File: config.mk
export PLATFORM = asap7
export DESIGN_NAME = load_store_unit
export DESIGN_NICKNAME = d
export VERILOG_FILES = /design/src/rtl/lsu_pkg.sv /design/src/rtl/load_align.sv /design/src/rtl/load_store_unit.sv
export SDC_FILE = /design/constraint.sdc
export NUM_CORES = 1
export LEC_CHECK = 0
export BUFFER_PORTS_ARGS = -buffer_cell BUFx2_ASAP7_75t_R
export CAP_MARGIN = 20
export CELL_PAD_IN_SITES_DETAIL_PLACEMENT = 1
export CELL_PAD_IN_SITES_GLOBAL_PLACEMENT = 2
export CORE_AREA = 1.2 1.2 16.6 16.8
export CORNER = BC
export CTS_CLUSTER_DIAMETER = 30
export DETAILED_ROUTE_END_ITERATION = 10
export DIE_AREA = 0 0 17.8 18
export GPL_ROUTABILITY_DRIVEN = 0
export HOLD_SLACK_MARGIN = 12.0
export PLACE_DENSITY_LB_ADDON = 0.1
export SLEW_MARGIN = 20
export SYNTH_ARGS = -nofsm -noshare
export SYNTH_HDL_FRONTEND = slang
export SYNTH_SLANG_ARGS = --single-unit
File: constraint.sdc
# times in ps, capacitances in fF
create_clock -name clk -period 545 [get_ports clk]
set_clock_uncertainty 5 [all_clocks]
set_input_delay 27.25 -clock clk [delete_from_list [all_inputs] [get_ports clk]]
set_output_delay 27.25 -clock clk [all_outputs]
set_load 2 [all_outputs]
File: src/rtl/lsu_pkg.sv
// Shared types and decode helpers for the load/store unit.
package lsu_pkg;

  localparam int unsigned BE_W = 4;

  typedef enum logic [1:0] {
    IDLE,
    REQ,
    WAIT,
    DONE
  } lsu_state_e;

  typedef enum logic [1:0] {
    SZ_BYTE,
    SZ_HALF,
    SZ_WORD
  } lsu_size_e;

  localparam logic [2:0] LB  = 3'b000;
  localparam logic [2:0] LH  = 3'b001;
  localparam logic [2:0] LW  = 3'b010;
  localparam logic [2:0] LBU = 3'b100;
  localparam logic [2:0] LHU = 3'b101;
  localparam logic [2:0] SB  = 3'b000;
  localparam logic [2:0] SH  = 3'b001;
  localparam logic [2:0] SW  = 3'b010;

  // Size depends only on funct3[1:0]; the reserved encodings fall into word.
  function automatic lsu_size_e decode_size(input logic [1:0] f3_lo);
    case (f3_lo)
      2'b00:   return SZ_BYTE;
      2'b01:   return SZ_HALF;
      default: return SZ_WORD;
    endcase
  endfunction

  function automatic logic [1:0] lane_offset(input lsu_size_e sz, input logic [1:0] lo);
    case (sz)
      SZ_BYTE: return lo;
      SZ_HALF: return {lo[1], 1'b0};
      default: return 2'b00;
    endcase
  endfunction

  function automatic logic [BE_W-1:0] byte_enables(input lsu_size_e sz, input logic [1:0] lo);
    case (sz)
      SZ_BYTE: return 4'b0001 << lo;
      SZ_HALF: return 4'b0011 << {lo[1], 1'b0};
      default: return '1;
    endcase
  endfunction

  function automatic logic is_misaligned(input lsu_size_e sz, input logic [1:0] lo);
    case (sz)
      SZ_HALF: return lo[0];
      SZ_WORD: return lo != 2'b00;
      default: return 1'b0;
    endcase
  endfunction

endpackage

File: src/rtl/load_align.sv
// Load lane shift and sign/zero extension of the raw bus read word.
module load_align
  import lsu_pkg::*;
#(
  parameter int unsigned WORDSIZE = 32
) (
  input  logic [WORDSIZE-1:0] busRData,
  input  logic [1:0]          addrLow,
  input  logic [2:0]          funct3,
  output logic [WORDSIZE-1:0] loadData
);

  logic [WORDSIZE-1:0] shifted;

  always_comb begin
    shifted = busRData >> {addrLow, 3'b000};
    case (funct3)
      LB:      loadData = {{(WORDSIZE-8){shifted[7]}}, shifted[7:0]};
      LBU:     loadData = {{(WORDSIZE-8){1'b0}}, shifted[7:0]};
      LH:      loadData = {{(WORDSIZE-16){shifted[15]}}, shifted[15:0]};
      LHU:     loadData = {{(WORDSIZE-16){1'b0}}, shifted[15:0]};
      default: loadData = shifted;
    endcase
  end

endmodule

File: src/rtl/load_store_unit.sv
// Sequential load/store unit: one valid/ready bus transaction per access.
// Optional misaligned trap enabled by LSU_MISALIGN_TRAP_EN.
module load_store_unit
  import lsu_pkg::*;
#(
  parameter int unsigned WORDSIZE = 32
) (
  input  logic                clk,
  input  logic                rstN,
  input  logic                memRead,
  input  logic                memWrite,
  input  logic [2:0]          funct3,
  input  logic [WORDSIZE-1:0] address,
  input  logic [WORDSIZE-1:0] storeData,
  output logic [WORDSIZE-1:0] readData,
  output logic                stall,
`ifdef LSU_MISALIGN_TRAP_EN
  output logic                misaligned,
`endif
  output logic                busReqValid,
  input  logic                busReqReady,
  output logic                busWrite,
  output logic [WORDSIZE-1:0] busAddr,
  output logic [BE_W-1:0]     busByteEn,
  output logic [WORDSIZE-1:0] busWData,
  input  logic                busRspValid,
  input  logic [WORDSIZE-1:0] busRData
);

  lsu_state_e          state_q, state_d;
  logic                req;
  lsu_size_e           size_in;
  logic [1:0]          off_in;
  logic [WORDSIZE-1:0] wdata_in;
  logic [WORDSIZE-1:0] load_data;

  logic                write_q;
  logic [WORDSIZE-1:0] addr_q;
  logic [BE_W-1:0]     be_q;
  logic [WORDSIZE-1:0] wdata_q;
  logic [2:0]          funct3_q;
  logic [1:0]          off_q;
  logic [WORDSIZE-1:0] rdata_q;
`ifdef LSU_MISALIGN_TRAP_EN
  logic                mis_in;
  logic                mis_q;
`endif

  assign req     = memRead | memWrite;
  assign size_in = decode_size(funct3[1:0]);
  assign off_in  = lane_offset(size_in, address[1:0]);
`ifdef LSU_MISALIGN_TRAP_EN
  assign mis_in  = is_misaligned(size_in, address[1:0]);
`endif

  always_comb begin
    case (size_in)
      SZ_BYTE: wdata_in = {(WORDSIZE/8){storeData[7:0]}};
      SZ_HALF: wdata_in = {(WORDSIZE/16){storeData[15:0]}};
      default: wdata_in = storeData;
    endcase
  end

  // State register
  always_ff @(posedge clk or negedge rstN) begin
    if (!rstN) state_q <= IDLE;
    else       state_q <= state_d;
  end

  // Next-state logic
  always_comb begin
    state_d = state_q;
    case (state_q)
      IDLE: begin
        if (req) begin
`ifdef LSU_MISALIGN_TRAP_EN
          state_d = mis_in ? DONE : REQ;
`else
          state_d = REQ;
`endif
        end
      end
      REQ:     if (busReqReady) state_d = WAIT;
      WAIT:    if (busRspValid) state_d = DONE;
      DONE:    state_d = IDLE;
      default: state_d = IDLE;
    endcase
  end

  // Output logic
  always_comb begin
    busReqValid = (state_q == REQ);
    stall       = req && (state_q != DONE);
`ifdef LSU_MISALIGN_TRAP_EN
    misaligned  = (state_q == DONE) && mis_q;
`endif
  end

  // Request fields are captured once in IDLE so the bus sees them stable through REQ.
  always_ff @(posedge clk or negedge rstN) begin
    if (!rstN) begin
      write_q  <= 1'b0;
      addr_q   <= '0;
      be_q     <= '0;
      wdata_q  <= '0;
      funct3_q <= '0;
      off_q    <= '0;
      rdata_q  <= '0;
`ifdef LSU_MISALIGN_TRAP_EN
      mis_q    <= 1'b0;
`endif
    end else begin
      if (state_q == IDLE && req) begin
        write_q  <= memWrite;
        addr_q   <= {address[WORDSIZE-1:2], 2'b00};
        be_q     <= byte_enables(size_in, address[1:0]);
        wdata_q  <= wdata_in;
        funct3_q <= funct3;
        off_q    <= off_in;
`ifdef LSU_MISALIGN_TRAP_EN
        mis_q    <= mis_in;
`endif
      end
      if (state_q == WAIT && busRspValid && !write_q) begin
        rdata_q <= load_data;
      end
    end
  end

  load_align #(
    .WORDSIZE(WORDSIZE)
  ) u_load_align (
    .busRData(busRData),
    .addrLow (off_q),
    .funct3  (funct3_q),
    .loadData(load_data)
  );

  assign readData  = rdata_q;
  assign busWrite  = write_q;
  assign busAddr   = addr_q;
  assign busByteEn = be_q;
  assign busWData  = wdata_q;

endmodule

Yosys cells after proc, flatten, opt, wreduce, memory -nomap -nowiden
Cells that the tools add are included.
W data, S select, Z words.
{ "word_totals": {"regBits": 106, "in_bits": 105} }
{ "classes": {"eq_ne": 12, "n_shift": 3, "muxes": 9, "bitwise": 1, "reduce_logical": 10} }
{ "op_table": {"columns": ["cell", "count"], "rows": [
  ["$pmux W32 S4", 1],
  ["$pmux W32 S2", 1],
  ["$shr A32 B5 Y32", 1],
  ["$pmux W2 S2", 2],
  ["$pmux W2 S4", 1],
  ["$pmux W4 S2", 1],
  ["$eq A2 B1 Y1 const B", 3],
  ["$eq A3 B3 Y1 const B", 2],
  ["$logic_not A2 Y1", 3],
  ["$mux W2", 3],
  ["$ne A2 B2 Y1 const B", 3],
  ["$eq A2 B2 Y1 const B", 2],
  ["$logic_and A1 B1 Y1", 4],
  ["$shl A1 B2 Y4 const A", 1],
  ["$shl A2 B2 Y4 const A", 1],
  ["$eq A3 B1 Y1 const B", 1],
  ["$logic_not A3 Y1", 1],
  ["$reduce_and A3 Y1", 1],
  ["$ne A2 B1 Y1 const B", 1],
  ["$logic_not A1 Y1", 1],
  ["$or A1 B1 Y1", 1]
]} }

Longest topological paths before layout
Gate-level depths: netlist of run 1.
{ "logic_depth": {"ltp_word": 4, "mapped_depth": 8, "depth_no_buf": 5} }

Modules after synthesis
A second synthesis of run 1 with hierarchy kept.
{ "hier_totals": {"hier_cells": 643, "hier_area_um2": 86.780} }
{ "by_module_without_submodules": {"columns": ["module", "instances", "cells_each", "area_each_um2", "seq_area_each_um2"], "rows": [
  ["load_store_unit", 1, 517, 74.781, 40.182],
  ["load_align", 1, 126, 11.999, 0.000]
]} }

Worst setup path after synthesis of run 1
No wires, ideal clock.
{ "synth_path": {"path_type": "register to register", "from": "register state_q[1]", "to": "register rdata_q[21], in the netlist readData[21]", "arrival_time_ps": 170.0, "path_slack_ps": 355.2, "path_stages_with_launch": 8, "period_less_slack_ps": 189.8, "path_cell_list": "DFFASRHQNx1 -> BUFx6f -> INVx2 -> AND4x1 -> AND3x1 -> AND3x4 -> BUFx6f -> AO221x2"} }
{ "synth_between": {"elab_chain_len": 3} }
{ "synth_rtl": {"columns": ["element", "line", "rtl"], "rows": [
  ["from (decl)", "load_store_unit.sv:30", "lsu_state_e state_q, state_d;"],
  ["from (signal assigned)", "load_store_unit.sv:67", "else state_q <= state_d;"],
  ["$eq A2 B2 Y1", "load_store_unit.sv:124", "if (state_q == WAIT && busRspValid && !write_q) begin"],
  ["$logic_and A1 B1 Y1 (2 in series)", "load_store_unit.sv:124", null],
  ["to (signal assigned)", "load_store_unit.sv:125", "rdata_q <= load_data;"],
  ["to (decl)", "load_store_unit.sv:43", "logic [WORDSIZE-1:0] rdata_q;"]
]} }
No other way between the ends.
A chain may end at the register's enable or synchronous reset.

Worst setup path after layout of run 1
{ "layout_path": {"from": "register off_q[0]", "to": "register rdata_q[29], in the netlist readData[29]"} }
{ "layout_between": {"elab_chain_len": 2} }
{ "layout_rtl": {"columns": ["element", "line", "rtl"], "rows": [
  ["from (decl)", "load_store_unit.sv:42", "logic [1:0] off_q;"],
  ["from (signal assigned)", "load_store_unit.sv:119", "off_q <= off_in;"],
  ["$shr A32 B5 Y32", "load_align.sv:16", "shifted = busRData >> {addrLow, 3'b000};"],
  ["$pmux W32 S4", "load_align.sv:17", "case (funct3)"]
]} }
No other way between the ends.

==> summary.txt, run 1 <==
Setup Viol. Count Final: 0
Synth-to-Final Area Change: 44.1%
Worst slew margin: 28.4%
num rows: 57
top cells by count, synth: 113 x INVx1, 106 x DFFASRHQNx1, 91 x AO21x1
clock slew at reported path FFs: 24 ps
Hold/Removal Path Class: input port to async pin
Post-DP HPWL: 1670 µm
vias in the first global route: 7,138
Die X: 17.8 µm
Comb power frac: 54.0%
count leader, synth: INVx1
Nets: 1,160
post-synthesis async set-or-reset flop share: 100%
antenna cell count: 0
die height: 18 µm
RSZ-0062 raised after global routing: no
Leakage Power: 56.7 nW
fraction of layout cells with a size suffix above 1: 52.8%
dpl cells: 973
Sink Count: 106
core area: 236 µm²
Routed WL: 2380 µm
Final Hold Vio Count: 0
flop-to-flop setup slack: 226 ps
sw frac: 38.1%
Clk pwr share: 10.9%
Critical Path Fanout Max: 29
vias per cell: 6.06
Total Power: 0.00166 W
synthesized area: 80.9 µm²
Crit Path Category: flip-flop to flip-flop
Slew @ Worst Pin: 229 ps
pwr dens: 14,200 mW/mm²
data arrival time of the worst path: 364 ps
Register-to-Register Path Depth: 6
Wirelength per Cell: 2.03 µm
post-cts sizing count: 0
root buffer cell: BUFx4
via count: 7,109
# IOs: 208
largest net degree at the start of global routing: 107
Synth cell types: 29
CTS max path bufs: 2
total global-route track usage: 8.87%
DRC violations left: 0
Die ar.: 320 µm²
register area share after synthesis: 49.6%
Slew Limit Fails: 0
quantity of I/O buffers inserted on ports: 205
fmax: 3130 MHz
worst-case vdd ir drop: 3660 µV
setup_tns: 0 ps
max cap viols: 0
DR pass1 iterations: 3
Gate Count Post-Synth: 585
CTS Buf Count: 9
status: finished, final reports clean
net switching power: 0.000633 W
Synth Flop Type: DFFASRHQNx1
1st-iter DRT viols: 117
Seq pwr share: 35.2%
R2R Path Start: off_q[0]
Synth area leaders: DFFASRHQNx1 50%, AO21x1 9.8%, AND2x2 9.0%
non-filler cells, final: 1,174
critical path required time: 590 ps
synthesized area per cell: 0.138 µm²
synth warn: 1
first-pass GRT wire length: 3660 µm
share of the synthesized area in the top cell type: 49.6%
terminus of the critical flop-to-flop path: readData[29]
Setup crit start kind: flip-flop
WHS: 10.6 ps
total gr overflow: 0
Starting Density: 34.3%
min Tclk post-route: 319 ps
H-tree levels: 3
Final Cycle Share: 58.6%
CP Capture Type: flip-flop
register bit total from synthesis: 106
number of routed nets with antenna violations: 0
internal power: 0.00103 W
TritonCTS clock tree: built
Synth area leader: DFFASRHQNx1
Skew-Pair Late Insertion Delay: 51 ps
## kinds of logic after synthesis
logic type	after synthesis	share of synthesized area [%]
AO/OA/AOI/OAI	178	24.1
other	2	0.108
flip-flops	106	49.6
buffers and inverters	153	10.0
AND/OR/NAND/NOR	146	16.1
## final cells by class
type / count / area (µm²)
Inverter: 115 / 5.06
Fill cell: 1777 / 119
Clock inverter: 5 / 0.714
Tap cell: 114 / 3.32
Sequential cell: 106 / 40.2
Clock buffer: 11 / 1.39
Timing Repair Buffer: 391 / 28.6
Multi-Input combinational cell: 324 / 32.7
Tie cell: 108 / 4.72
## through the flow
step	instance area [µm²]	util [%]	setup WS [ps]
floorplan	85.6	-	355
global placement	101	42.8	245
detailed placement	101	42.8	235
CTS	116	49.1	226
global route	117	49.4	209
finish	117	49.4	226
## power groups by stage
stage	registers [W]	clock network (W)	logic [W]
floorplan	0.000559	0	0.000637
global placement	0.000592	0	0.000830
detailed placement	0.000595	0	0.000836
CTS	0.000585	0.000183	0.000900
global route	0.000594	0.000192	0.000946
finish	0.000584	0.000181	0.000897
## layer usage
layer,wire length [µm],global-route usage (%),vias to the layer above
M7,0,0,-
M6,0,0,0
M5,93,2.31,0
M4,212,3.71,119
M3,1200,19.1,389
M2,871,18.1,3874
M1,-,-,2727
## worst max path at each step
stage / to / startpoint / cells after the start / slack (ps)
CTS: readData[29] / off_q[0] / 6 / 226
floorplan: readData[21] / state_q[1] / 7 / 355
detailed placement: readData[11] / off_q[0] / 5 / 235
global route: readData[29] / off_q[0] / 6 / 209
finish: readData[29] / off_q[0] / 6 / 226
global placement: readData[12] / off_q[0] / 5 / 245
## worst max-delay path: stages (launching register included)
cell         delay [ps]
DFFASRHQNx1         102
INVx1                83
AO21x1               35
AO221x1              24
AND3x4               25
AO221x2              28
BUFx2                14
## what timing repair did
action,4_1_cts,5_1_grt
hold buffers,175,10
hold endpoints to repair,179,11
setup buffers,0,0
## placed cells by master (no fill, tap or decap), types with 2 or more instances in the layout
cell type,instances
AND2x2,83
BUFx12,2
OAI22x1,4
INVx5,2
INVx2,2
NAND2x1,20
AO221x2,10
OA211x2,17
AO22x1,8
OA21x2,12
AO221x1,7
OR3x1,9
AOI22x1,8
AO222x2,8
BUFx2,390
TIEHIx1,106
OR2x2,17
TIELOx1,2
AO21x1,91
DFFASRHQNx1,106
AOI21x1,12
BUFx4,9
AND3x1,4
INVx1,113
NOR2x1,8
## registers in the layout, indices dropped and copies added, names as in the netlist
| signal | flops |
|---|---|
| state_q | 2 |
| off_q | 2 |
| funct3_q | 3 |
| busWrite | 1 |
| readData | 32 |
| busAddr | 30 |
| busWData | 32 |
| busByteEn | 4 |
(Power assumes the default switching activity.)
==> inputs of run 2 (changes only) <==
CORE_AREA = 1.2 1.2 17 17.2   (was 1.2 1.2 16.6 16.8)
DIE_AREA = 0 0 18.2 18.4   (was 0 0 17.8 18)
clock period = 320 ps   (was 545 ps; I/O delays follow)
==> run 2 against run 1 <==
Register-to-register slack lost 160 ps. Cell area is 6.3% higher. First-iteration DRC count increased by 37%. Combinational power rose by 86%. Cell count up 8.4%. Largest cell class unchanged. Highest routed layer unchanged.
==> summary.txt, run 2 (synthesized netlist as in run 1, its figures left out) <==
status: finished, final reports clean (unchanged)
vias in the first global route: 7,367 (was 7,138)
R2R Path Start: state_q[1] (was off_q[0])
Register-to-Register Path Depth: 6 (unchanged)
Final Cycle Share: 79.8% (was 58.6%)
most frequent cells in the layout: 478 x BUFx2, 113 x INVx1, 106 x DFFASRHQNx1, 106 x TIEHIx1, 91 x AO21x1 (was 390 x BUFx2, 113 x INVx1, 106 x DFFASRHQNx1, 106 x TIEHIx1, 91 x AO21x1)
Comb power frac: 56.8% (was 54.0%)
CTS Buf Count: 9 (unchanged)
critical path required time: 353 ps (was 590 ps)
Final Hold Vio Count: 0 (unchanged)
setup ws final: 64.8 ps (was 226 ps)
data arrival time of the worst path: 288 ps (was 364 ps)
DR pass1 iterations: 4 (was 3)
Die ar.: 335 µm² (was 320 µm²)
vias per cell: 5.91 (was 6.06)
Leakage Power: 61.8 nW (was 56.7 nW)
# IOs: 208 (unchanged)
root buffer cell: BUFx4 (unchanged)
largest net degree at the start of global routing: 43 (was 107)
net switching power: 0.00112 W (was 0.000633 W)
core area: 246 µm² (was 236 µm²)
register area: 40.2 µm² (unchanged)
Synth-to-Final Area Change: 53.2% (was 44.1%)
Clk pwr share: 10.3% (was 10.9%)
Nets: 1,257 (was 1,160)
RSZ-0062 raised after global routing: no (unchanged)
CP Capture Type: flip-flop (unchanged)
die height: 18.4 µm (was 18 µm)
antenna cell count: 0 (unchanged)
num rows: 58 (was 57)
Slew Limit Fails: 0 (unchanged)
Post-DP HPWL: 1710 µm (was 1670 µm)
clock slew at reported path FFs: 24 ps (about the same)
Worst Hold End: busWData[26]
1st-iter DRT viols: 160 (was 117)
Wirelength per Cell: 2.00 µm (was 2.03 µm)
worst-case vdd ir drop: 5200 µV (was 3660 µV)
Starting Density: 32.9% (was 34.3%)
Critical Path Fanout Max: 17 (was 29)
via count: 7,519 (was 7,109)
largest stage delay on the critical path: 73 ps (was 102 ps)
Sink Count: 106 (unchanged)
Post-Place Setup Slack: 73.0 ps (was 235 ps)
worst path cell trace: INVx2 -> AND4x1 -> AND3x1 -> AND3x4 -> AO221x2 -> BUFx2 (was INVx1 -> AO21x1 -> AO221x1 -> AND3x4 -> AO221x2 -> BUFx2)
min-delay src: storeData[26]
Worst slew margin: 52.4% (was 28.4%)
Slew @ Worst Pin: 152 ps (was 229 ps)
final core utilization: 50.4% (was 49.4%)
critical path's top delay family: simple AND/OR/NAND/NOR gates (was flip-flops)
quantity of I/O buffers inserted on ports: 205 (unchanged)
sw frac: 38.0% (was 38.1%)
Hold/Removal Path Class: input port to flip-flop (was input port to async pin)
Crit Path Category: flip-flop to flip-flop (unchanged)
setup_tns: 0 ps (unchanged)
Seq pwr share: 32.8% (was 35.2%)
WHS Path Cells: 5
number of routed nets with antenna violations: 0 (unchanged)
Multi-input gate area: 32.7 µm² (unchanged)
terminus of the critical flop-to-flop path: readData[28] (was readData[29])
first-pass GRT wire length: 3830 µm (was 3660 µm)
max cap viols: 0 (unchanged)
Setup crit start kind: flip-flop (unchanged)
Critical Path Start: state_q[1] (was off_q[0])
fraction of layout cells with a size suffix above 1: 56.8% (was 52.8%)
Routed WL: 2550 µm (was 2380 µm)
H-tree levels: 3 (unchanged)
total global-route track usage: 8.91% (was 8.87%)
CP max-delay cell: DFFASRHQNx1 (unchanged)
Filler cells: 1,869 (was 1,777)
min Tclk post-route: 255 ps (was 319 ps)
DRC violations left: 0 (unchanged)
pwr dens: 23,700 mW/mm² (was 14,200 mW/mm²)
flop-to-flop setup slack: 65 ps (was 226 ps)
TritonCTS clock tree: built (unchanged)
post-cts sizing count: 0 (unchanged)
most common cell after layout, fill and taps aside: BUFx2 (unchanged)
Buf/Inv on CP: 2 (unchanged)
total gr overflow: 0 (unchanged)
Die X: 18.2 µm (was 17.8 µm)
Setup Viol. Count Final: 0 (unchanged)
CTS max path bufs: 2 (unchanged)
fmax: 3920 MHz (was 3130 MHz)
Skew-Pair Late Insertion Delay: 50 ps (was 51 ps)
internal power: 0.00182 W (was 0.00103 W)
[run 2: changes by cell type in the layout (fill, tap and decap cells not counted), sizes merged]
cell  previous run  this run
BUF            402       499
[run 2: repair_timing]
action | CTS | global route
hold buffers | 202 | 71
setup buffers | 0 | 0
endpoints found under the hold margin | 146 | 83
setup endpoints to repair | 0 | 0
[run 2: routing by layer]
metal	wire length, µm	vias to the layer above	share of wire, %	track usage (%)
M6	0	0	0	0
M4	231	120	9.1	2.87
M3	1280	426	50	18.6
M2	924	4052	36	19.2
M7	0	-	0	0
M1	-	2921	-	-
M5	114	0	4.5	2.88
[run 2: worst min-delay path, stage by stage]
cell and delay [ps]:
BUFx2 11, AO222x2 20, BUFx2 12, AO21x1 13
BUFx2 12
[run 2: layout make-up]
class / count / area share [%]
flip-flops and latches: 106 / 32.4
repair buffers: 488 / 29.0
multi-input cells: 324 / 26.4
inverters: 115 / 4.08
tie cells: 108 / 3.81
well taps: 116 / 2.73
clock buffers: 11 / 1.07
clock inverters: 5 / 0.576
[run 2: worst max path at each step]
stage	to	slack (ps)	cells after the start
6_report	readData[28]	65	6
5_1_grt	readData[28]	55	6
4_1_cts	readData[24]	66	6
3_5_place_dp	readData[13]	73	4
3_3_place_gp	readData[12]	80	4
2_1_floorplan	readData[21]	130	7
[run 2: power by group through the flow]
stage,clock [W],combinational [W],sequential (W)
6_report,0.000303,0.00167,0.000965
5_1_grt,0.000323,0.00176,0.000979
4_1_cts,0.000309,0.00163,0.000965
3_5_place_dp,0,0.00146,0.000981
3_3_place_gp,0,0.00144,0.000978
2_1_floorplan,0,0.00108,0.000952
[run 2: metrics by stage]
| step | hold slack [ps] | instances | area (µm²) | power (W) |
|---|---|---|---|---|
| 2_1_floorplan | -5.90 | 691 | 85.6 | 0.00204 |
| 3_3_place_gp | 26.3 | 984 | 102 | 0.00242 |
| 3_5_place_dp | 26.6 | 984 | 102 | 0.00244 |
| 4_1_cts | -14.4 | 1202 | 119 | 0.00290 |
| 5_1_grt | 11.9 | 1273 | 124 | 0.00306 |
| 6_report | 14.2 | 1273 | 124 | 0.00294 |
==> inputs of run 3 (changes only) <==
clock period = 250 ps   (was 320 ps; I/O delays follow)
==> run 3 against run 2 <==
Sequential power increased by 27%. Hold slack got worse by 1.8 ps. Critical path depth rose by 1. Fmax increased by 13%. Combinational power grew 38%. Sequential share of layout area fell by 1.3 points. Core utilization increased by 2.0 points. Setup slack got worse by 40 ps. Cell area up 4.0%. Register-to-register slack got worse by 40 ps. Clock power increased by 20%. Cell count is 5.1% higher.
==> summary.txt, run 3 (synthesized netlist as in run 1, its figures left out) <==
root buffer cell: BUFx4 (unchanged)
largest stage delay on the critical path: 51 ps (was 73 ps)
fmax: 4440 MHz (was 3920 MHz)
Skew-Pair Late Insertion Delay: 50 ps (about the same)
net switching power: 0.00148 W (was 0.00112 W)
die height: 18.4 µm (unchanged)
Nets: 1,322 (was 1,257)
vias in the first global route: 7,516 (was 7,367)
Die ar.: 335 µm² (unchanged)
DR pass1 iterations: 4 (unchanged)
# IOs: 208 (unchanged)
clock slew at reported path FFs: 25 ps (was 24 ps)
Starting Density: 32.9% (unchanged)
num rows: 58 (unchanged)
Final Cycle Share: 90.0% (was 79.8%)
most frequent CP cell: BUFx2
CTS Buf Count: 9 (unchanged)
total global-route track usage: 8.82% (was 8.91%)
data arrival time of the worst path: 259 ps (was 288 ps)
DRC violations left: 0 (unchanged)
Slew @ Worst Pin: 154 ps (was 152 ps)
Hold/Removal Path Class: input port to flip-flop (unchanged)
via count: 7,980 (was 7,519)
critical path required time: 284 ps (was 353 ps)
Multi-input gate area: 32.7 µm² (unchanged)
non-filler cells, final: 1,338 (was 1,273)
fraction of layout cells with a size suffix above 1: 59.1% (was 56.8%)
TritonCTS clock tree: built (unchanged)
most common cell after layout, fill and taps aside: BUFx2 (unchanged)
number of routed nets with antenna violations: 0 (unchanged)
worst-case vdd ir drop: 8800 µV (was 5200 µV)
CP max-delay cell: DFFASRHQNx1 (unchanged)
min Tclk post-route: 225 ps (was 255 ps)
pwr dens: 30,200 mW/mm² (was 23,700 mW/mm²)
Worst slew margin: 51.8% (was 52.4%)
Crit Path Category: flip-flop to flip-flop (unchanged)
WHS: 12.3 ps (was 14.2 ps)
Comb power frac: 59.2% (was 56.8%)
hold_buf cts: 203 (was 202)
Routed WL: 2680 µm (was 2550 µm)
Clk pwr share: 9.3% (was 10.3%)
Setup crit start kind: flip-flop (unchanged)
antenna cell count: 0 (unchanged)
quantity of I/O buffers inserted on ports: 205 (unchanged)
internal power: 0.00242 W (was 0.00182 W)
max cap viols: 0 (unchanged)
vias per cell: 5.96 (was 5.91)
largest net degree at the start of global routing: 70 (was 43)
Wirelength per Cell: 2.00 µm (about the same)
Synth-to-Final Area Change: 59.3% (was 53.2%)
setup_tns: 0 ps (unchanged)
1st-iter DRT viols: 119 (was 160)
RSZ-0062 raised after global routing: no (unchanged)
critical path's top delay family: buffers and inverters (was simple AND/OR/NAND/NOR gates)
Leakage Power: 64.9 nW (was 61.8 nW)
status: finished, final reports clean (unchanged)
Filler cells: 1,917 (was 1,869)
Die X: 18.2 µm (unchanged)
Slew Limit Fails: 0 (unchanged)
Setup Viol. Count Final: 0 (unchanged)
most frequent cells in the layout: 534 x BUFx2, 113 x INVx1, 106 x DFFASRHQNx1, 106 x TIEHIx1, 91 x AO21x1 (was 478 x BUFx2, 113 x INVx1, 106 x DFFASRHQNx1, 106 x TIEHIx1, 91 x AO21x1)
CP Capture Type: flip-flop (unchanged)
Final Hold Vio Count: 0 (unchanged)
CTS max path bufs: 2 (unchanged)
core area: 246 µm² (unchanged)
Buf/Inv on CP: 4 (was 2)
worst path cell trace: BUFx3 -> AND3x2 -> BUFx6f -> AND2x2 -> BUFx2 -> AO21x1 -> BUFx2 (was INVx2 -> AND4x1 -> AND3x1 -> AND3x4 -> AO221x2 -> BUFx2)
Critical Path Fanout Max: 43 (was 17)
sw frac: 37.9% (was 38.0%)
H-tree levels: 3 (unchanged)
first-pass GRT wire length: 3800 µm (was 3830 µm)
total gr overflow: 0 (unchanged)
Seq pwr share: 31.5% (was 32.8%)
setup bufs post-CTS: 0 (unchanged)
post-cts sizing count: 0 (unchanged)
Post-DP HPWL: 1770 µm (was 1710 µm)
dpl cells: 993 (was 984)
register area: 40.2 µm² (unchanged)
Sink Count: 106 (unchanged)
[run 3: path summary, 6_finish.rpt]
kind,depth (start not counted),startpoint,slack (ps),end
max in group asynchronous,8,rstN,142,busAddr[25]
max reg2reg,7,state_q[1],25,busAddr[6]
max,7,state_q[1],25,busAddr[6]
min reg2reg,1,readData[8],34,readData[8]
min in group asynchronous,7,rstN,18,readData[25]
min,5,busRData[31],12,readData[31]
[run 3: power groups by stage]
stage               sequential (W)  combinational, W  clock, W
finish                     0.00123           0.00231  0.000364
global route               0.00124           0.00242  0.000385
CTS                        0.00123           0.00218  0.000371
detailed placement         0.00125           0.00190         0
global placement           0.00124           0.00189         0
floorplan                  0.00122           0.00139         0
[run 3: metrics by stage]
| step | utilization, % | setup WS [ps] | total power, W | instance area [µm²] |
|---|---|---|---|---|
| 6_report | 52.4 | 24.9 | 0.00390 | 129 |
| 2_1_floorplan | - | 60.2 | 0.00261 | 85.6 |
| 3_5_place_dp | 41.8 | 52.2 | 0.00315 | 103 |
| 5_1_grt | 52.4 | 24.3 | 0.00405 | 129 |
| 3_3_place_gp | 41.8 | 55.6 | 0.00313 | 103 |
| 4_1_cts | 48.7 | 35.8 | 0.00378 | 120 |
[run 3: worst register-to-register path, delay by kind of cell (launching register included)]
kind,cells,stage delay (ps)
AO/OA/AOI/OAI,1,11
flip-flops,1,51
buffers and inverters,4,75
AND/OR/NAND/NOR,2,71
[run 3: per-layer routing]
metal	track usage, %	wire length [µm]	up-vias
M7	0	0	-
M2	18.5	933	4338
M5	2.58	104	0
M3	18.6	1380	474
M1	-	-	3051
M6	0	0	0
M4	3.27	253	117
[run 3: cell type report]
| class | instances | area share (%) |
|---|---|---|
| repair buffers | 553 | 31.7 |
| flip-flops and latches | 106 | 31.2 |
| multi-input cells | 324 | 25.3 |
| inverters | 115 | 3.92 |
| tie cells | 108 | 3.66 |
| well taps | 116 | 2.62 |
| clock buffers | 10 | 0.848 |
| clock inverters | 6 | 0.780 |
